The PDK used here is ASAP7 with modified .lib files: the timing, capacitance and power values were changed, while the .lef, .gds and wire RC files are unchanged. All results below are for the modified .lib, and differ from what the original PDK gives.

<file path="config.mk">
export PLATFORM = asap7
export DESIGN_NAME = hilo_divider_unit
export DESIGN_NICKNAME = d
export VERILOG_FILES = /design/src/rtl/hilo_divider_unit.sv
export SDC_FILE = /design/constraint.sdc
export NUM_CORES = 1
export LEC_CHECK = 0
export CORE_MARGIN = 1
export CORE_UTILIZATION = 25
export CORNER = TC
export DETAILED_ROUTE_END_ITERATION = 8
export DONT_BUFFER_PORTS = 1
export SLEW_MARGIN = 40
export SYNTH_ARGS = -nofsm -noshare
export SYNTH_HDL_FRONTEND = slang
export SYNTH_SLANG_ARGS = --single-unit
export TC_NLDM_LIB_FILES = /design/modified/asap7sc7p5t_AO_RVT_TT_nldm_211120.lib /design/modified/asap7sc7p5t_INVBUF_RVT_TT_nldm_220122.lib /design/modified/asap7sc7p5t_OA_RVT_TT_nldm_211120.lib /design/modified/asap7sc7p5t_SIMPLE_RVT_TT_nldm_211120.lib /design/modified/asap7sc7p5t_SEQ_RVT_TT_nldm_220123.lib
</file>
<file path="constraint.sdc">
# times in ps, capacitances in fF
create_clock -name clk -period 780 [get_ports clk]
set_input_delay 78 -clock clk [delete_from_list [all_inputs] [get_ports clk]]
set_output_delay 78 -clock clk [all_outputs]
set_load 3 [all_outputs]
</file>
<file path="src/rtl/hilo_divider_unit.sv">
// hilo_divider_unit
//   Owns the architectural HI/LO registers that sit downstream of the ALU.
//   It captures single-cycle mult/multu products and serves mthi/mtlo writes
//   and mfhi/mflo reads. It also runs div/divu as a restoring divider that
//   takes one quotient bit per cycle, and stalls decode through busy while a
//   divide is running.
//
// Ports
//   clk         system clock, rising edge
//   rst_n       synchronous active-low reset
//   mult_valid  ALU product valid; datahi/datalo go to HI/LO
//   datahi      ALU product upper word
//   datalo      ALU product lower word
//   div_start   start a divide; div_signed selects div (1) or divu (0)
//   div_signed  signedness of the divide, sampled with div_start
//   rs_data     dividend, or source for mthi/mtlo
//   rt_data     divisor
//   mthi/mtlo   write rs_data to HI/LO
//   mfhi/mflo   read request; held by decode until rd_valid
//   busy        divide in progress
//   rd_valid    rd_data carries a read result (one pulse per request cycle)
//   rd_data     registered read result; holds its last value
//   hi/lo       current HI/LO
//
// Configuration: DIV_CYCLES must equal WIDTH. The divider produces one
// quotient bit per step.
module hilo_divider_unit #(
    parameter int WIDTH      = 32,
    parameter int DIV_CYCLES = 32
) (
    input  logic             clk,
    input  logic             rst_n,
    input  logic             mult_valid,
    input  logic [WIDTH-1:0] datahi,
    input  logic [WIDTH-1:0] datalo,
    input  logic             div_start,
    input  logic             div_signed,
    input  logic [WIDTH-1:0] rs_data,
    input  logic [WIDTH-1:0] rt_data,
    input  logic             mthi,
    input  logic             mtlo,
    input  logic             mfhi,
    input  logic             mflo,
    output logic             busy,
    output logic             rd_valid,
    output logic [WIDTH-1:0] rd_data,
    output logic [WIDTH-1:0] hi,
    output logic [WIDTH-1:0] lo
);

    localparam int CNT_W = (DIV_CYCLES > 1) ? $clog2(DIV_CYCLES) : 1;
    localparam logic [WIDTH-1:0] ALL_ZERO = {WIDTH{1'b0}};
    localparam logic [WIDTH-1:0] ALL_ONES = {WIDTH{1'b1}};
    localparam logic [WIDTH-1:0] ONE      = {{(WIDTH-1){1'b0}}, 1'b1};
    localparam logic [CNT_W-1:0] CNT_LAST = CNT_W'(DIV_CYCLES - 1);
    localparam logic [CNT_W-1:0] CNT_ZERO = {CNT_W{1'b0}};

    typedef enum logic [1:0] {
        ST_IDLE = 2'd0,
        ST_DIV  = 2'd1,
        ST_FIX  = 2'd2
    } state_t;

    // Two's-complement negate.
    function automatic logic [WIDTH-1:0] negate(input logic [WIDTH-1:0] v);
        return ~v + ONE;
    endfunction

    // Magnitude of an operand: negated only when signed and negative.
    function automatic logic [WIDTH-1:0] magnitude(input logic [WIDTH-1:0] v,
                                                   input logic             sgn);
        logic [WIDTH-1:0] m;
        if (sgn && v[WIDTH-1]) begin
            m = negate(v);
        end else begin
            m = v;
        end
        return m;
    endfunction

    state_t           state_r;
    logic [WIDTH-1:0] rem_r;      // partial remainder
    logic [WIDTH-1:0] dvd_r;      // dividend shifting out, quotient shifting in
    logic [WIDTH-1:0] dvs_r;      // divisor magnitude
    logic [CNT_W-1:0] cnt_r;
    logic             signed_r;
    logic             neg_q_r;    // operand signs differ
    logic             neg_r_r;    // dividend negative
    logic             dz_r;       // divisor was zero
    logic             busy_r;
    logic             rd_valid_r;
    logic [WIDTH-1:0] rd_data_r;
    logic [WIDTH-1:0] hi_r;
    logic [WIDTH-1:0] lo_r;

    logic [WIDTH:0]   rem_shift_s;
    logic [WIDTH:0]   rem_diff_s;
    logic             take_s;
    logic [WIDTH-1:0] rem_next_s;
    logic [WIDTH-1:0] fix_lo_s;
    logic [WIDTH-1:0] fix_hi_s;

    // One restoring step. The shifted remainder needs WIDTH+1 bits because a
    // divisor above 2^(WIDTH-1) can let it exceed WIDTH bits. A clear borrow
    // bit means rem >= divisor.
    always_comb begin
        rem_shift_s = {rem_r, dvd_r[WIDTH-1]};
        rem_diff_s  = rem_shift_s - {1'b0, dvs_r};
        take_s      = ~rem_diff_s[WIDTH];
        if (take_s) begin
            rem_next_s = rem_diff_s[WIDTH-1:0];
        end else begin
            rem_next_s = rem_shift_s[WIDTH-1:0];
        end
    end

    // Sign fixup of the final quotient and remainder.
    // Divide by zero: every step subtracts 0, so the quotient is all ones and
    // the remainder accumulates |rs|. Restoring the sign of rs on that
    // remainder gives back the original rs_data, so only the quotient
    // negation has to be suppressed.
    always_comb begin
        fix_lo_s = dvd_r;
        fix_hi_s = rem_r;
        if (dz_r) begin
            fix_lo_s = ALL_ONES;
        end else if (signed_r && neg_q_r) begin
            fix_lo_s = negate(dvd_r);
        end else begin
            fix_lo_s = dvd_r;
        end
        if (signed_r && neg_r_r) begin
            fix_hi_s = negate(rem_r);
        end else begin
            fix_hi_s = rem_r;
        end
    end

    // Control FSM, divider datapath, HI/LO state and the read port.
    always_ff @(posedge clk) begin
        if (!rst_n) begin
            state_r    <= ST_IDLE;
            rem_r      <= ALL_ZERO;
            dvd_r      <= ALL_ZERO;
            dvs_r      <= ALL_ZERO;
            cnt_r      <= CNT_ZERO;
            signed_r   <= 1'b0;
            neg_q_r    <= 1'b0;
            neg_r_r    <= 1'b0;
            dz_r       <= 1'b0;
            busy_r     <= 1'b0;
            rd_valid_r <= 1'b0;
            rd_data_r  <= ALL_ZERO;
            hi_r       <= ALL_ZERO;
            lo_r       <= ALL_ZERO;
        end else begin
            case (state_r)
                ST_IDLE: begin
                    // Reads see pre-write HI/LO because the writes below are
                    // non-blocking.
                    if (mfhi || mflo) begin
                        rd_valid_r <= 1'b1;
                        rd_data_r  <= mfhi ? hi_r : lo_r;
                    end else begin
                        rd_valid_r <= 1'b0;
                    end

                    if (div_start) begin
                        signed_r <= div_signed;
                        neg_q_r  <= rs_data[WIDTH-1] ^ rt_data[WIDTH-1];
                        neg_r_r  <= rs_data[WIDTH-1];
                        dz_r     <= (rt_data == ALL_ZERO);
                        dvd_r    <= magnitude(rs_data, div_signed);
                        dvs_r    <= magnitude(rt_data, div_signed);
                        rem_r    <= ALL_ZERO;
                        cnt_r    <= CNT_LAST;
                        busy_r   <= 1'b1;
                        state_r  <= ST_DIV;
                    end else if (mult_valid) begin
                        hi_r <= datahi;
                        lo_r <= datalo;
                    end else begin
                        if (mthi) begin
                            hi_r <= rs_data;
                        end else begin
                            hi_r <= hi_r;
                        end
                        if (mtlo) begin
                            lo_r <= rs_data;
                        end else begin
                            lo_r <= lo_r;
                        end
                    end
                end

                ST_DIV: begin
                    rd_valid_r <= 1'b0;
                    rem_r      <= rem_next_s;
                    dvd_r      <= {dvd_r[WIDTH-2:0], take_s};
                    if (cnt_r == CNT_ZERO) begin
                        state_r <= ST_FIX;
                    end else begin
                        cnt_r <= cnt_r - {{(CNT_W-1){1'b0}}, 1'b1};
                    end
                end

                ST_FIX: begin
                    rd_valid_r <= 1'b0;
                    lo_r       <= fix_lo_s;
                    hi_r       <= fix_hi_s;
                    busy_r     <= 1'b0;
                    state_r    <= ST_IDLE;
                end

                default: begin
                    rd_valid_r <= 1'b0;
                    busy_r     <= 1'b0;
                    state_r    <= ST_IDLE;
                end
            endcase
        end
    end

    assign busy     = busy_r;
    assign rd_valid = rd_valid_r;
    assign rd_data  = rd_data_r;
    assign hi       = hi_r;
    assign lo       = lo_r;

endmodule

</file>
<file path="asap7_excerpts/config.mk">
# Some lines of asap7/config.mk
# The design's config.mk overrides what is set with ?=.
export DONT_USE_CELLS          = *x1p*_ASAP7* *xp*_ASAP7*
export DONT_USE_CELLS          += SDF* ICG*
export IO_PLACER_H             ?= M4
export IO_PLACER_V             ?= M5
export PLACE_DENSITY ?= 0.60
export MIN_ROUTING_LAYER       ?= M2
export MIN_CLK_ROUTING_LAYER   ?= M4
export MAX_ROUTING_LAYER       ?= M7
</file>
<file path="asap7_excerpts/tech.lef">
# Some lines of asap7/lef/asap7_tech_1x_201209.lef
LAYER M2
  TYPE ROUTING ;
  DIRECTION HORIZONTAL ;
  WIDTH 0.018 ;
  PITCH 0.045 0.036 ;
END M2
LAYER M3
  TYPE ROUTING ;
  DIRECTION VERTICAL ;
  PITCH 0.036 ;
  WIDTH 0.018 ;
END M3
LAYER M4
  TYPE ROUTING ;
  DIRECTION HORIZONTAL ;
  PITCH 0.048 ;
  WIDTH 0.024 ;
END M4
LAYER M5
  TYPE ROUTING ;
  DIRECTION VERTICAL ;
  PITCH 0.048 ;
  WIDTH 0.024 ;
END M5
LAYER M6
  TYPE ROUTING ;
  DIRECTION HORIZONTAL ;
  PITCH 0.064 ;
  WIDTH 0.032 ;
END M6
LAYER M7
  TYPE ROUTING ;
  DIRECTION VERTICAL ;
  PITCH 0.064 ;
  WIDTH 0.032 ;
  TYPE ROUTING ;
  DIRECTION VERTICAL ;
END M7
# Some lines of asap7/lef/asap7sc7p5t_28_R_1x_220121a.lef
SITE asap7sc7p5t
  CLASS CORE ;
  SIZE 0.054 BY 0.270 ;
END asap7sc7p5t
</file>
<file path="asap7_excerpts/setRC.tcl">
# Some lines of asap7/setRC.tcl
# kohm/um and fF/um, for estimates until the routed wires are extracted.
set_layer_rc -layer M2 -resistance 4.62311E-02 -capacitance 1.84542E-01
set_layer_rc -layer M3 -resistance 3.63251E-02 -capacitance 1.53955E-01
set_layer_rc -layer M4 -resistance 2.03083E-02 -capacitance 1.89434E-01
set_layer_rc -layer M5 -resistance 1.93005E-02 -capacitance 1.71593E-01
set_layer_rc -layer M6 -resistance 1.18619E-02 -capacitance 1.76146E-01
set_layer_rc -layer M7 -resistance 1.25311E-02 -capacitance 1.47030E-01
set_wire_rc -signal -resistance 3.23151E-02 -capacitance 1.73323E-01
set_wire_rc -clock -resistance 5.13971E-02 -capacitance 1.44549E-01
</file>
<file path="asap7_excerpts/modified/cells.lib">
/* modified .lib: these are not the original PDK's values */
/* An excerpt, not the whole library; the values are the modified ones that the flow read. Cells:
   for some kinds of gate, the type with the most instances after synthesis (run 1). It also covers
   part of the worst setup path after layout (run 1). Some of that path's arcs have their delay
   table, with only the index points near the path's slews and loads. Of an arc's conditions, only
   those that set its delay on the path are kept. The other tables are samples, cut to their first
   index points. All files have the units and conditions of the first. Other cells, attributes and
   tables are omitted. */
/* /design/modified/asap7sc7p5t_AO_RVT_TT_nldm_211120.lib (modified) */
library (asap7sc7p5t_AO_RVT_TT_nldm_211120) {
  delay_model : table_lookup;
  capacitive_load_unit (1,ff);
  leakage_power_unit : "1pW";
  time_unit : "1ps";
  voltage_unit : "1V";
  nom_voltage : 0.7;
  lu_table_template (delay_template_7x7_x1) {
    variable_1 : input_net_transition;
    variable_2 : total_output_net_capacitance;
  }
  cell (AO21x1_ASAP7_75t_R) {
    area : 0.08748;
    leakage_power () {
      value : 146.813;
    }
    pin (Y) {
      direction : output;
      function : "(A1 * A2) + (B)";
      max_capacitance : 46.08;
      timing () {
        related_pin : "A1";
        timing_sense : positive_unate;
        timing_type : combinational;
        cell_rise (delay_template_7x7_x1) {
          index_1 ("5, 10, 20");
          index_2 ("0.72, 1.44");
          values ( \
            "14.4725, 17.3131", \
            "15.4342, 18.2734", \
            "17.2006, 20.0428" \
          );
        }
      }
    }
    pin (A1) {
      direction : input;
      capacitance : 0.517103;
    }
    pin (A2) {
      direction : input;
      capacitance : 0.530119;
    }
    pin (B) {
      direction : input;
      capacitance : 0.530785;
    }
  }
}
/* /design/modified/asap7sc7p5t_INVBUF_RVT_TT_nldm_220122.lib (modified) */
library (asap7sc7p5t_INVBUF_RVT_TT_nldm_211120) {
  lu_table_template (delay_template_7x7_x1) {
    variable_1 : input_net_transition;
    variable_2 : total_output_net_capacitance;
  }
  power_lut_template (power_template_7x7_x1) {
    variable_1 : input_transition_time;
    variable_2 : total_output_net_capacitance;
  }
  cell (BUFx2_ASAP7_75t_R) {
    area : 0.0729;
    leakage_power () {
      value : 170.532;
    }
    pin (Y) {
      direction : output;
      function : "A";
      max_capacitance : 92.16;
      timing () {
        related_pin : "A";
        timing_sense : positive_unate;
        timing_type : combinational;
        cell_rise (delay_template_7x7_x1) {
          index_1 ("5, 10, 20");
          index_2 ("1.44, 2.88, 5.76");
          values ( \
            "14.5682, 17.4205, 22.5603", \
            "16.0975, 18.8898, 24.1238", \
            "18.8765, 21.6878, 26.8048" \
          );
        }
      }
      internal_power () {
        related_pin : "A";
        rise_power (power_template_7x7_x1) {
          index_1 ("5, 10, 20");
          index_2 ("1.44, 2.88, 5.76");
          values ( \
            "0.220717, 0.231272, 0.240803", \
            "0.216088, 0.225767, 0.23656", \
            "0.206452, 0.212631, 0.219561" \
          );
        }
      }
    }
    pin (A) {
      direction : input;
      capacitance : 0.635792;
    }
  }
  cell (INVx1_ASAP7_75t_R) {
    area : 0.04374;
    leakage_power () {
      value : 68.0412;
    }
    pin (Y) {
      direction : output;
      function : "!A";
      max_capacitance : 46.08;
      timing () {
        related_pin : "A";
        timing_sense : negative_unate;
        timing_type : combinational;
        cell_rise (delay_template_7x7_x1) {
          index_1 ("5, 10, 20");
          index_2 ("0.72, 1.44");
          values ( \
            "9.32465, 13.2857", \
            "11.7441, 15.6815", \
            "15.6508, 20.6126" \
          );
        }
      }
    }
    pin (A) {
      direction : input;
      capacitance : 0.557935;
    }
  }
}
/* /design/modified/asap7sc7p5t_OA_RVT_TT_nldm_211120.lib (modified) */
library (asap7sc7p5t_OA_RVT_TT_nldm_211120) {
  lu_table_template (delay_template_7x7_x1) {
    variable_1 : input_net_transition;
    variable_2 : total_output_net_capacitance;
  }
  cell (OA211x2_ASAP7_75t_R) {
    area : 0.11664;
    leakage_power () {
      value : 411.96;
    }
    pin (Y) {
      direction : output;
      function : "(A1 * B * C) + (A2 * B * C)";
      max_capacitance : 92.16;
      timing () {
        related_pin : "A2";
        timing_sense : positive_unate;
        timing_type : combinational;
        cell_fall (delay_template_7x7_x1) {
          index_1 ("5, 10");
          index_2 ("1.44, 2.88, 5.76");
          values ( \
            "29.0332, 32.6859, 38.5352", \
            "30.256, 33.898, 39.7354" \
          );
        }
      }
    }
    pin (A1) {
      direction : input;
      capacitance : 0.405116;
    }
    pin (A2) {
      direction : input;
      capacitance : 0.429034;
    }
    pin (B) {
      direction : input;
      capacitance : 0.326864;
    }
    pin (C) {
      direction : input;
      capacitance : 0.335697;
    }
  }
}
/* /design/modified/asap7sc7p5t_SIMPLE_RVT_TT_nldm_211120.lib (modified) */
library (asap7sc7p5t_SIMPLE_RVT_TT_nldm_211120) {
  lu_table_template (delay_template_7x7_x1) {
    variable_1 : input_net_transition;
    variable_2 : total_output_net_capacitance;
  }
  power_lut_template (power_template_7x7_x1) {
    variable_1 : input_transition_time;
    variable_2 : total_output_net_capacitance;
  }
  cell (AND2x2_ASAP7_75t_R) {
    area : 0.08748;
    leakage_power () {
      value : 365.478;
    }
    pin (Y) {
      direction : output;
      function : "(A * B)";
      max_capacitance : 92.16;
      timing () {
        related_pin : "A";
        timing_sense : positive_unate;
        timing_type : combinational;
        cell_rise (delay_template_7x7_x1) {
          index_1 ("5, 10, 20");
          index_2 ("1.44, 2.88");
          values ( \
            "25.1156, 29.7469", \
            "26.6812, 31.2986", \
            "29.665, 34.2744" \
          );
        }
      }
    }
    pin (A) {
      direction : input;
      capacitance : 0.44466;
    }
    pin (B) {
      direction : input;
      capacitance : 0.484216;
    }
  }
  cell (MAJx2_ASAP7_75t_R) {
    area : 0.13122;
    leakage_power () {
      value : 416.879;
    }
    pin (Y) {
      direction : output;
      function : "(A * B) + (A * C) + (B * C)";
      max_capacitance : 92.16;
      timing () {
        related_pin : "A";
        timing_sense : positive_unate;
        timing_type : combinational;
        cell_rise (delay_template_7x7_x1) {
          index_1 ("5, 10");
          index_2 ("1.44, 2.88");
          values ( \
            "19.4078, 22.8516", \
            "20.7289, 24.1659" \
          );
        }
      }
    }
    pin (A) {
      direction : input;
      capacitance : 0.555785;
    }
    pin (B) {
      direction : input;
      capacitance : 1.04877;
    }
    pin (C) {
      direction : input;
      capacitance : 0.891879;
    }
  }
  cell (NAND2x1_ASAP7_75t_R) {
    area : 0.08748;
    leakage_power () {
      value : 198.893;
    }
    pin (Y) {
      direction : output;
      function : "(!A) + (!B)";
      max_capacitance : 46.08;
      timing () {
        related_pin : "A";
        timing_sense : negative_unate;
        timing_type : combinational;
        cell_rise (delay_template_7x7_x1) {
          index_1 ("40, 80");
          index_2 ("0.72, 1.44");
          values ( \
            "25.1712, 29.878", \
            "34.4456, 41.12" \
          );
        }
      }
    }
    pin (A) {
      direction : input;
      capacitance : 0.950576;
    }
    pin (B) {
      direction : input;
      capacitance : 0.950718;
    }
  }
  cell (NOR2x1_ASAP7_75t_R) {
    area : 0.08748;
    leakage_power () {
      value : 108.323;
    }
    pin (Y) {
      direction : output;
      function : "(!A * !B)";
      max_capacitance : 46.08;
      timing () {
        related_pin : "A";
        timing_sense : negative_unate;
        timing_type : combinational;
        cell_rise (delay_template_7x7_x1) {
          index_1 ("5, 10, 20");
          index_2 ("0.72, 1.44");
          values ( \
            "15.0987, 19.6631", \
            "17.5449, 22.1452", \
            "21.4286, 26.5476" \
          );
        }
      }
    }
    pin (A) {
      direction : input;
      capacitance : 0.981333;
    }
    pin (B) {
      direction : input;
      capacitance : 0.996836;
    }
  }
  cell (OR3x1_ASAP7_75t_R) {
    area : 0.08748;
    leakage_power () {
      value : 220.294;
    }
    pin (Y) {
      direction : output;
      function : "(A) + (B) + (C)";
      max_capacitance : 46.08;
    }
    pin (A) {
      direction : input;
      capacitance : 0.715726;
    }
    pin (B) {
      direction : input;
      capacitance : 0.669205;
    }
    pin (C) {
      direction : input;
      capacitance : 0.669551;
    }
  }
  cell (OR4x1_ASAP7_75t_R) {
    area : 0.10206;
    pin (Y) {
      direction : output;
      function : "(A) + (B) + (C) + (D)";
      max_capacitance : 46.08;
      timing () {
        related_pin : "C";
        timing_sense : positive_unate;
        timing_type : combinational;
        cell_fall (delay_template_7x7_x1) {
          index_1 ("20, 40, 80");
          index_2 ("1.44, 2.88, 5.76");
          values ( \
            "63.8318, 73.5834, 89.9303", \
            "69.5227, 79.2584, 95.5726", \
            "78.6759, 88.7917, 105.492" \
          );
        }
      }
      timing () {
        related_pin : "D";
        timing_sense : positive_unate;
        timing_type : combinational;
        cell_fall (delay_template_7x7_x1) {
          index_1 ("40, 80");
          index_2 ("2.88, 5.76, 11.52");
          values ( \
            "79.3165, 95.6585, 124.821", \
            "87.1374, 103.746, 133.17" \
          );
        }
      }
    }
    pin (A) {
      direction : input;
      capacitance : 0.721372;
    }
    pin (B) {
      direction : input;
      capacitance : 0.667745;
    }
    pin (C) {
      direction : input;
      capacitance : 0.66281;
    }
    pin (D) {
      direction : input;
      capacitance : 0.686351;
    }
  }
  cell (OR4x2_ASAP7_75t_R) {
    area : 0.11664;
    pin (Y) {
      direction : output;
      function : "(A) + (B) + (C) + (D)";
      max_capacitance : 92.16;
      timing () {
        related_pin : "D";
        timing_sense : positive_unate;
        timing_type : combinational;
        cell_fall (delay_template_7x7_x1) {
          index_1 ("40, 80");
          index_2 ("5.76, 11.52");
          values ( \
            "94.4567, 112.248", \
            "103.051, 120.823" \
          );
        }
      }
    }
    pin (A) {
      direction : input;
      capacitance : 0.719045;
    }
    pin (B) {
      direction : input;
      capacitance : 0.667408;
    }
    pin (C) {
      direction : input;
      capacitance : 0.663472;
    }
    pin (D) {
      direction : input;
      capacitance : 0.684543;
    }
  }
  cell (XNOR2x2_ASAP7_75t_R) {
    area : 0.16038;
    leakage_power () {
      value : 439.959;
    }
    pin (Y) {
      direction : output;
      function : "(A * B) + (!A * !B)";
      max_capacitance : 92.16;
      timing () {
        related_pin : "B";
        timing_sense : negative_unate;
        timing_type : combinational;
        when : "!A";
        cell_fall (delay_template_7x7_x1) {
          index_1 ("10, 20, 40, 80");
          index_2 ("1.44, 2.88");
          values ( \
            "29.5589, 32.5639", \
            "31.7377, 34.7629", \
            "34.9943, 38.0155", \
            "39.6666, 42.666" \
          );
        }
      }
      internal_power () {
        related_pin : "B";
        when : "!A";
        rise_power (power_template_7x7_x1) {
          index_1 ("5, 10");
          index_2 ("1.44, 2.88");
          values ( \
            "0.470103, 0.477628", \
            "0.466303, 0.473515" \
          );
        }
      }
    }
    pin (A) {
      direction : input;
      capacitance : 0.836483;
    }
    pin (B) {
      direction : input;
      capacitance : 0.808699;
    }
  }
}
/* /design/modified/asap7sc7p5t_SEQ_RVT_TT_nldm_220123.lib (modified) */
library (asap7sc7p5t_SEQ_RVT_TT_nldm_220123) {
  lu_table_template (delay_template_7x7) {
    variable_1 : input_net_transition;
    variable_2 : total_output_net_capacitance;
  }
  power_lut_template (passive_power_template_7x1) {
    variable_1 : input_transition_time;
  }
  cell (DFFHQNx1_ASAP7_75t_R) {
    area : 0.2916;
    leakage_power () {
      value : 284.874;
    }
    pin (QN) {
      direction : output;
      function : "IQN";
      max_capacitance : 46.08;
      timing () {
        related_pin : "CLK";
        timing_sense : non_unate;
        timing_type : rising_edge;
        cell_rise (delay_template_7x7) {
          index_1 ("5, 10");
          index_2 ("0.72, 1.44, 2.88");
          values ( \
            "45.479, 50.2057, 57.9041", \
            "47.153, 51.885, 59.585" \
          );
        }
      }
    }
    pin (CLK) {
      direction : input;
      capacitance : 0.43201;
      internal_power () {
        when : "(!D * !QN)";
        fall_power (passive_power_template_7x1) {
          index_1 ("5, 10");
          values ( \
            "0.608267, 0.604629" \
          );
        }
      }
    }
    pin (D) {
      direction : input;
      capacitance : 0.508528;
    }
    ff (IQN,IQNN) {
      clocked_on : "CLK";
      next_state : "!D";
    }
  }
}
</file>
# results with the modified .lib
# == Use of the excerpt's cells after synthesis (run 1) ==
# synth_cells_by_type
lib_cell,count,total_area_um2
BUFx2,282,20.558
AO21x1,208,18.196
DFFHQNx1,205,59.778
INVx1,173,7.567
OA211x2,172,20.062
AND2x2,135,11.810
XNOR2x2,134,21.491
NAND2x1,112,9.798
OR3x1,70,6.124
NOR2x1,53,4.636
OR4x1,17,1.735
MAJx2,12,1.575
OR4x2,1,0.117
other types (23),474,56.206
all cells,2048,239.651

# == Worst setup path after layout (run 1), arc by arc ==
# Extracted parasitics: loads include the wires, and delays are computed at the effective capacitance, not at the whole load.
# layout_launch
kind,input -> register
port_arrival_ps,78.0
# layout_arcs
lib_cell,arc,edges,wire_delay_in_ps,in_slew_ps,fanout,load_fF,arc_delay_ps
OR5x1,E -> Y,fall -> fall,0.1,0.2,4,3.29,85.4
OR4x1,D -> Y,fall -> fall,0.4,52.1,6,4.62,91.2
OR3x1,B -> Y,fall -> fall,0.8,63.3,4,3.72,76.9
OR5x1,E -> Y,fall -> fall,1.0,50.6,4,3.51,99.5
OR4x2,D -> Y,fall -> fall,0.5,55.0,10,7.38,101.9
OR4x1,C -> Y,fall -> fall,1.7,59.4,2,3.28,85.8
NAND2x1,A -> Y,fall -> rise,0.9,49.0,1,0.98,29.1
XNOR2x2,B -> Y,rise -> fall,0.1,28.8,1,0.71,31.6
OA211x2,A2 -> Y,fall -> fall,0.1,7.8,1,0.60,27.6
# layout_capture
arrival_ps,712.6
required_ps,841.8
path_slack_ps,129.2

# results with the modified .lib
==> qor.yml, run 1 <==
run_status: "finished, final reports clean"
postCtsResizedCells: 0
ctsHoldBuffers: 0
syn_inst: 2048
cts_root_buf: "BUFx8"
cts_buffer_depth: 3
tightest_slew_ps: 222.4
clock_latency_ps: 74
p_leak_nw: 376.5
r2r_end: "lo[31]$_SDFFE_PN0P_"
worst_setup_path_end_kind: "flop"
io_pins: 235
worstReg2RegStart: "dvd_r[0]$_SDFFE_PN0P_"
cts_buffers: 13
grt_util_all_layers: 0.07971
slew_headroom: 0.3049
final_cell_mix: "AO21x1 (207), DFFHQNx1 (205), OA211x2 (172)"
crit_arrival_ps: 713
post-route-period-util: 0.8344
grt_max_degree: 176
min_to: "dvs_r[0]$_SDFFE_PN0P_"
drc: 0
startpoint_type: "primary input"
fin_skew_ps: 8.356
syn_area_um2: 239.7
final_hold_viol_count: 0
drt_iter0_markers: 424
rows: 114
slew_violations: 0
ys_ff_latch: 205
fmax_mhz: 1537
die_y_um: 32.96
dieArea_um2: 1086
crit_chain: "OR5x1 > OR4x1 > OR3x1 > OR5x1 > OR4x2 > OR4x1 > NAND2x1 > XNOR2x2 > OA211x2"
synth_nets: 2186
slowest_delay_ps: 102
cts_tree: "done"
wl_um: 7567
port_buffers: 0
r2r_slack_ps: 222
crit_type: "in -> reg"
dpl.hpwl_um: 5989
start_util: 0.2521
async_reset_ff_frac: 0
core_um2: 950.7
yosysUniqueCellTypes: 36
yosysSeqAreaShare: 0.2494
fin_nets: 1942
ff2ff_path_depth: 9
antenna_left: 0
min_delay_path_depth: 1
vias: 18112
min_from: "rt_data[0]"
setup_viol: 0
powerDensity_nw_per_um2: 4052
grt_pass1_vias: 15508
postPlaceCellArea_um2: 229.3
final_area_um2: 236.1
routed_via_density: 8.637
path_clk_slew_ps: 15
rsz0062_at_grt: "no"
gr-total-overflow: 0
layout_commonest_cell: "AO21x1"
finalCriticalPeriod_ps: 650.8
die_w_um: 32.96
drv_cap: 0
crit_fanout: 10
antenna_cells: 0
cp_slowest_cell: "OR4x2"
grt_pass1_wl_um: 10440
vdd_drop_max_mv: 1.603
cts_setup_buffers: 0
critPathRequiredTime_ps: 842
drtPass1Iterations: 4
cts.sinks: 205
htree_levels: 1
routedWlPerCell_um: 3.608
min_path_type: "in -> reg"
drive_above_1_share: 0.3766
synth_flop_cell: "DFFHQNx1"
setup_tns_ps: 0
gp_congestion: 0.6074
area_growth_pct: -1.491
synth.avg_cell_area_um2: 0.1170
yosysWarnings: 1
-- Yosys cell counts (all sizes together), types with 5 or more instances --
| library cell | number | area (um2) |
|---|---|---|
| DFFHQN | 205 | 59.78 |
| NOR2 | 53 | 4.636 |
| AO22 | 14 | 1.837 |
| OR4 | 18 | 1.852 |
| AND2 | 135 | 11.81 |
| OR2 | 64 | 5.599 |
| AOI221 | 5 | 1.021 |
| XNOR2 | 134 | 21.49 |
| AO221 | 34 | 4.957 |
| XOR2 | 36 | 5.774 |
| OR3 | 70 | 6.124 |
| OA211 | 172 | 20.06 |
| AND3 | 58 | 5.074 |
| OA22 | 5 | 0.7290 |
| BUF | 283 | 20.65 |
| AOI211 | 10 | 1.750 |
| MAJ | 12 | 1.575 |
| AND4 | 24 | 2.449 |
| NAND3 | 6 | 0.9623 |
| AND5 | 8 | 0.9331 |
| AOI21 | 17 | 1.983 |
| AOI22 | 30 | 4.374 |
| OA21 | 69 | 7.042 |
| AO21 | 208 | 18.20 |
| OAI21 | 34 | 3.966 |
| INV | 173 | 7.567 |
| NAND2 | 112 | 9.798 |
| AO32 | 46 | 5.365 |
-- worst max path at each step --
stage | endpoint | cells after the start | start
2_1_floorplan | dvs_r[30]$_SDFFE_PN0P_ | 10 | rt_data[4]
5_1_grt | dvs_r[30]$_SDFFE_PN0P_ | 9 | rt_data[4]
6_report | dvs_r[30]$_SDFFE_PN0P_ | 9 | rt_data[4]
4_1_cts | dvs_r[30]$_SDFFE_PN0P_ | 9 | rt_data[4]
3_3_place_gp | dvs_r[31]$_SDFFE_PN0P_ | 9 | rt_data[4]
3_5_place_dp | dvs_r[31]$_SDFFE_PN0P_ | 9 | rt_data[4]
-- stage by stage --
step                cells  total power [mW]  hold WS, ps    util  setup WS, ps
floorplan            2048            0.6941        51.38       -         100.3
global placement     2063            0.6920        53.50  0.2403         58.02
detailed placement   2069            0.6961        54.93  0.2412         54.12
CTS                  2091            0.9546        14.68  0.2469         128.6
global route         2097            0.9797        15.88  0.2483         115.9
finish               2097            0.9566        19.05  0.2483         129.2
-- flip-flops by register name, indices dropped and copies added, names as in the netlist --
signal / flops
rd_data: 32
state_r: 2
neg_r_r: 1
cnt_r: 5
rem_r: 32
busy: 1
lo: 32
hi: 32
rd_valid: 1
signed_r: 1
dz_r: 1
dvd_r: 32
neg_q_r: 1
dvs_r: 32
-- critical path, delay by kind of cell --
| kind | cells | cell delay, ps |
|---|---|---|
| XOR/XNOR | 1 | 32 |
| AO/OA/AOI/OAI | 1 | 28 |
| AND/OR/NAND/NOR | 7 | 570 |
-- layer usage --
metal / global-route usage / vias up / routed length, um
M1: - / 6528 / -
M2: 0.1803 / 10127 / 2770
M3: 0.1553 / 1265 / 3465
M4: 0.02696 / 182 / 898
M5: 0.02667 / 6 / 422
M6: 0.0009120 / 4 / 9
M7: 0 / - / 0
-- area by class of cell --
| cell class | instances | area, um2 |
|---|---|---|
| multi-input combinational | 1387 | 151.7 |
| timing repair buffer | 24 | 3.237 |
| inverter | 173 | 7.596 |
| clock inverter | 6 | 1.371 |
| sequential | 205 | 59.78 |
| clock buffer | 16 | 4.082 |
| tap | 286 | 8.340 |
| fill | 4116 | 714.7 |
-- kinds of logic (layout without fill, tap and decap cells) --
family	Yosys count	after routing	share of synthesized area
flops	205	205	0.2494
xor+xnor	170	170	0.1138
simple gates	554	554	0.2087
compound gates	650	650	0.3029
buf+inv	456	219	0.1177
fa+ha+maj	13	13	0.007422
-- report_power, final --
group	switching, mW	total, mW	internal [mW]
clock	0.123	0.266	0.143
combinational	0.147	0.280	0.133
sequential	0.0326	0.410	0.377
total	0.303	0.957	0.653
(Power assumes the default switching activity.)
==> inputs of run 2 (changes only) <==
==> constraint.sdc (replaced) <==
# times in ps, capacitances in fF
create_clock -name clk -period 675 [get_ports clk]
set_input_delay 67.5 -clock clk [delete_from_list [all_inputs] [get_ports clk]]
set_output_delay 67.5 -clock clk [all_outputs]
set_load 3 [all_outputs]
# results with the modified .lib
==> run 2 against run 1 <==
Wire length down 0.89%. Combinational power up 16%. Sequential share of layout area grew 0.058 points. Global-route usage barely moved. Via count up 0.64%. Final area is 0.23% lower. Critical path depth stayed put. Register-to-register slack got worse by 110 ps. Worst hold slack worse by 9.6 ps. Non-clock buffer count grew 4. Sequential power up 16%. Clock skew down 0.53 ps. Critical path type unchanged. Critical endpoint unchanged.
==> qor.yml, run 2 (synthesis results as in run 1) <==
run_status: "finished, final reports clean"
worstReg2RegStart: "dvd_r[0]$_SDFFE_PN0P_"
ff2ff_path_depth: 9  # unchanged
final_area_um2: 235.5  # -0.23%
vdd_drop_max_mv: 1.905  # +19%
powerDensity_nw_per_um2: 4635  # +14%
die_w_um: 32.96  # unchanged
startpoint_type: "primary input"
p_leak_nw: 376.4  # about the same
antenna_left: 0  # unchanged
cts_root_buf: "BUFx8"
wl_um: 7500  # -0.89%
grt_util_all_layers: 0.07935  # -0.0003660
final_hold_viol_count: 0  # unchanged
post-route-period-util: 0.8769
clock_latency_ps: 73  # about the same
ctsHoldBuffers: 0  # unchanged
postPlaceCellArea_um2: 229.8  # +0.19%
slew_headroom: 0.2270  # -0.07796
dp.cells: 2074  # +0.24%
cts_buffers: 13  # unchanged
gr-total-overflow: 0  # unchanged
vias: 18228  # +0.64%
rsz0062_at_grt: "no"
antenna_cells: 0  # unchanged
worst_setup_path_end_kind: "flop"
path_clk_slew_ps: 12  # -4 ps
drtPass1Iterations: 6  # +2
min_path_type: "in -> reg"
gp_congestion: 0.6099  # +0.41%
cts_tree: "done"
stdcell_count: 2100  # +0.14%
area_growth_pct: -1.715
min_from: "rt_data[28]"
slowest_delay_ps: 101  # about the same
grt_pass1_vias: 15432  # -0.49%
tightest_slew_ps: 247.4  # +24.95 ps
r2r_end: "lo[31]$_SDFFE_PN0P_"
grt_pass1_wl_um: 10380  # -0.56%
routed_via_density: 8.680  # +0.50%
cts_setup_buffers: 0  # unchanged
crit_arrival_ps: 653  # -60 ps
layout_commonest_cell: "AO21x1"
final_cell_mix: "AO21x1 (206), DFFHQNx1 (205), INVx1 (174)"
rows: 114  # unchanged
fin_skew_ps: 7.821  # -0.5346 ps
timing.hold.ws_ps: 9.454  # -9.598 ps
cp_slowest_cell: "OR5x1"
crit_chain: "OR5x1 > OR4x1 > OR3x1 > OR5x1 > OR4x2 > OR4x1 > NAND2x1 > XNOR2x2 > OA211x2"
drv_cap: 0  # unchanged
grt_max_degree: 176  # unchanged
postCtsResizedCells: 0  # unchanged
slew_violations: 0  # unchanged
die_y_um: 32.96  # unchanged
crit_fanout: 4  # -6
setup_viol: 0  # unchanged
fin_nets: 1946  # +0.21%
core_um2: 950.7  # unchanged
routedWlPerCell_um: 3.571  # -1.0%
port_buffers: 0  # unchanged
start_util: 0.2521  # unchanged
min_delay_path_depth: 2  # +1
cts.sinks: 205  # unchanged
critPathRequiredTime_ps: 736  # -106 ps
htree_levels: 1  # unchanged
fmax_mhz: 1689
drive_above_1_share: 0.3765  # about the same
dieArea_um2: 1086  # unchanged
finalCriticalPeriod_ps: 591.9
place_ws_ps: 11.26  # -42.86 ps
postLayoutSetupSlackWorst_ps: 83.09  # -46.12 ps
crit_type: "in -> reg"
setup_tns_ps: 0  # unchanged
dpl.hpwl_um: 6011  # +0.36%
r2r_slack_ps: 113  # -109 ps
io_pins: 235  # unchanged
drc: 0  # unchanged
min_to: "dvs_r[28]$_SDFFE_PN0P_"
cts_buffer_depth: 3  # unchanged
drt_iter0_markers: 549  # +29%
## run 2: layout make-up
class | count | area (um2)
clock buffers | 15 | 3.966
clock inverters | 6 | 0.7144
fillers | 4054 | 715.2
inverters | 173 | 7.582
multi-input cells | 1387 | 151.7
flip-flops and latches | 205 | 59.78
well taps | 286 | 8.340
repair buffers | 28 | 3.470
## run 2: worst max-delay path by stage
stage,startpoint,endpoint,slack [ps]
2_1_floorplan,rt_data[4],dvs_r[30]$_SDFFE_PN0P_,6
5_1_grt,rt_data[4],dvs_r[30]$_SDFFE_PN0P_,72
3_5_place_dp,rt_data[4],dvs_r[31]$_SDFFE_PN0P_,11
4_1_cts,rt_data[4],dvs_r[30]$_SDFFE_PN0P_,83
6_report,rt_data[4],dvs_r[30]$_SDFFE_PN0P_,83
3_3_place_gp,rt_data[4],dvs_r[31]$_SDFFE_PN0P_,12
## run 2: worst max-delay path: cells and delay by family
family | cells | cell delay (ps)
compound gates | 1 | 27
xor+xnor | 1 | 31
simple gates | 7 | 523
## run 2: stage by stage
stage               utilization  power, mW
floorplan                     -     0.8020
global placement         0.2405     0.7997
detailed placement       0.2417     0.8045
CTS                      0.2466      1.089
global route             0.2477      1.120
finish                   0.2477      1.092
## run 2: routing by layer
layer	routed length (um)	GRT usage	share of wire	vias to the layer above
M1	-	-	-	6535
M2	2678	0.1749	0.36	10208
M3	3473	0.1549	0.46	1302
M4	978	0.03358	0.13	177
M5	366	0.02465	0.049	6
M6	3	0.0003990	0.00040	0
M7	0	0	0	-
## run 2: where the power goes
part	internal [mW]	total (mW)	leakage [nW]	switching (mW)
combinational	0.153	0.326	311	0.174
sequential	0.437	0.474	57.1	0.0368
clock	0.159	0.292	8.35	0.132
==> inputs of run 3 (changes only) <==
--- a/config.mk
+++ b/config.mk
@@ -10,6 +10,7 @@
 export CORNER = TC
 export DETAILED_ROUTE_END_ITERATION = 8
 export DONT_BUFFER_PORTS = 1
+export REMOVE_ABC_BUFFERS = 1
 export SLEW_MARGIN = 40
 export SYNTH_ARGS = -nofsm -noshare
 export SYNTH_HDL_FRONTEND = slang
# results with the modified .lib
==> run 3 against run 2 <==
Total power grew 4.1%. Sequential power is essentially flat. First-iteration DRC count shrank 35%. Clock power grew 16%. Clock skew grew 0.35 ps. Die area is the same. Core utilization grew 0.22 points. Critical path type unchanged. Worst setup slack lost 3.4 ps. Worst hold slack lost 1.3 ps. Non-clock buffer count grew 9. Sequential share of layout area shrank 0.23 points. Sequential cell count is the same.
==> qor.yml, run 3 (synthesis results as in run 1) <==
ctsHoldBuffers: 0  # unchanged
crit_type: "in -> reg"
gp_congestion: 0.5918  # -3.0%
antenna_cells: 0  # unchanged
area_growth_pct: -0.8333
dieArea_um2: 1086  # unchanged
path_clk_slew_ps: 14  # +2 ps
slew_headroom: 0.3984  # +0.1714
crit_fanout: 4  # unchanged
power_frac_seq: 0.415  # -0.019
final_area_um2: 237.7  # +0.90%
htree_levels: 1  # unchanged
clock_latency_ps: 74  # about the same
fin_nets: 1956  # +0.51%
drv_cap: 0  # unchanged
die_w_um: 32.96  # unchanged
crit_chain: "OR5x1 > OR4x1 > OR3x1 > OR5x1 > OR4x2 > OR4x1 > NAND2x1 > XNOR2x2 > OA211x2"
grt_pass1_wl_um: 10310  # -0.67%
startpoint_type: "primary input"
intPower_mw: 0.7908  # +5.6%
wl_um: 7361  # -1.9%
core_um2: 950.7  # unchanged
wl_m4_um: 862  # -12%
swShare: 0.3037  # -0.01002
min_path_type: "in -> reg"
gr-total-overflow: 0  # unchanged
fin_skew_ps: 8.169  # +0.3474 ps
cp_slowest_cell: "OR5x1"
drc: 0  # unchanged
crit_arrival_ps: 656  # +4 ps
postPlaceCellArea_um2: 230.8  # +0.46%
post-route-period-util: 0.8820  # +0.005067
grt_pass1_vias: 15861  # +2.8%
p_leak_nw: 381.0  # +1.2%
layout_commonest_cell: "AO21x1"
rsz0062_at_grt: "no"
routed_via_density: 8.575  # -1.2%
start_util: 0.2521  # unchanged
grt_max_degree: 176  # unchanged
cts_setup_buffers: 0  # unchanged
vias: 18111  # -0.64%
die_y_um: 32.96  # unchanged
vdd_drop_max_mv: 2.026  # +6.3%
drt-m2-wl_um: 2611  # -2.5%
p_comb_frac: 0.286  # -0.013
run_status: "finished, final reports clean"
io_pins: 235  # unchanged
drt_iter0_markers: 356  # -35%
powerDensity_nw_per_um2: 4781  # +3.2%
final_cell_mix: "AO21x1 (207), DFFHQNx1 (205), OA211x2 (172)"
routedWlPerCell_um: 3.485  # -2.4%
clockPowerShare: 0.299  # +0.032
cts_root_buf: "BUFx8"
antenna_left: 0  # unchanged
port_buffers: 0  # unchanged
cts_tree: "done"
drtPass1Iterations: 6  # unchanged
slew_violations: 0  # unchanged
slowest_delay_ps: 99  # -2 ps
cts_buffer_depth: 3  # unchanged
critPathRequiredTime_ps: 736  # about the same
fmax_mhz: 1680  # -0.57%
worst_setup_path_end_kind: "flop"
cts_buffers: 14  # +1
wl_m3_um: 3447  # -0.75%
p_switching_mw: 0.3451  # +0.76%
tightest_slew_ps: 192.5  # -54.85 ps
cts.sinks: 205  # unchanged
drive_above_1_share: 0.3823  # +0.005740
final_hold_viol_count: 0  # unchanged
finalCriticalPeriod_ps: 595.3  # +3.420 ps
setup_viol: 0  # unchanged
r2r_slack_ps: 89  # -23 ps
dpl.hpwl_um: 5652  # -6.0%
grt_util_all_layers: 0.07786  # -0.001485
rows: 114  # unchanged
setup_tns_ps: 0  # unchanged
postCtsResizedCells: 0  # unchanged
run 3: changes by cell type in the layout (fill, tap and decap cells not counted), sizes merged:
cell and delta:
BUF +15, INV -3
run 3: routing by layer:
metal | vias to the layer above | global-route usage | part of all wire
M6 | 0 | 0 | 0.00041
M2 | 10028 | 0.1703 | 0.35
M1 | 6557 | - | -
M5 | 2 | 0.02623 | 0.059
M3 | 1309 | 0.1572 | 0.47
M7 | - | 0 | 0
M4 | 215 | 0.02593 | 0.12
run 3: through the flow:
stage	instances	util	setup slack (ps)	total power [mW]	hold WS (ps)
detailed placement	2082	0.2428	4.060	0.8023	53.71
global placement	2067	0.2406	3.241	0.7958	53.91
finish	2112	0.2500	79.67	1.136	8.144
global route	2112	0.2500	62.86	1.167	4.446
CTS	2106	0.2487	74.65	1.136	3.897
floorplan	1765	-	-52.19	0.7496	51.38
run 3: path summary, 6_finish.rpt:
kind,startpoint,cells past startpoint,to
worst min register to register,hi[0]$_SDFFE_PN0P_,1,hi[0]$_SDFFE_PN0P_
worst min-delay path,rt_data[28],2,dvs_r[28]$_SDFFE_PN0P_
worst max register to register,dvd_r[0]$_SDFFE_PN0P_,9,lo[31]$_SDFFE_PN0P_
worst max-delay path,rt_data[4],9,dvs_r[30]$_SDFFE_PN0P_
run 3: worst max-delay path, delay by kind of cell:
kind / cells / cell delay [ps]
AND/OR/NAND/NOR: 7 / 526
AO/OA/AOI/OAI: 1 / 27
XOR/XNOR: 1 / 31
run 3: cell type report:
cell class / instances / area, um2
sequential: 205 / 59.78
multi-input combinational: 1387 / 151.7
inverter: 173 / 7.611
timing repair buffer: 37 / 4.636
clock buffer: 21 / 5.074
tap: 286 / 8.340
clock inverter: 3 / 0.5395
fill: 4079 / 713.1
run 3: power groups by stage:
| stage | combinational (mW) | clock [mW] | sequential [mW] |
|---|---|---|---|
| after floorplan | 0.272 | 0 | 0.478 |
| after global placement | 0.314 | 0 | 0.482 |
| after detailed placement | 0.320 | 0 | 0.483 |
| after CTS | 0.321 | 0.343 | 0.472 |
| after global routing | 0.340 | 0.354 | 0.473 |
| final | 0.325 | 0.339 | 0.472 |
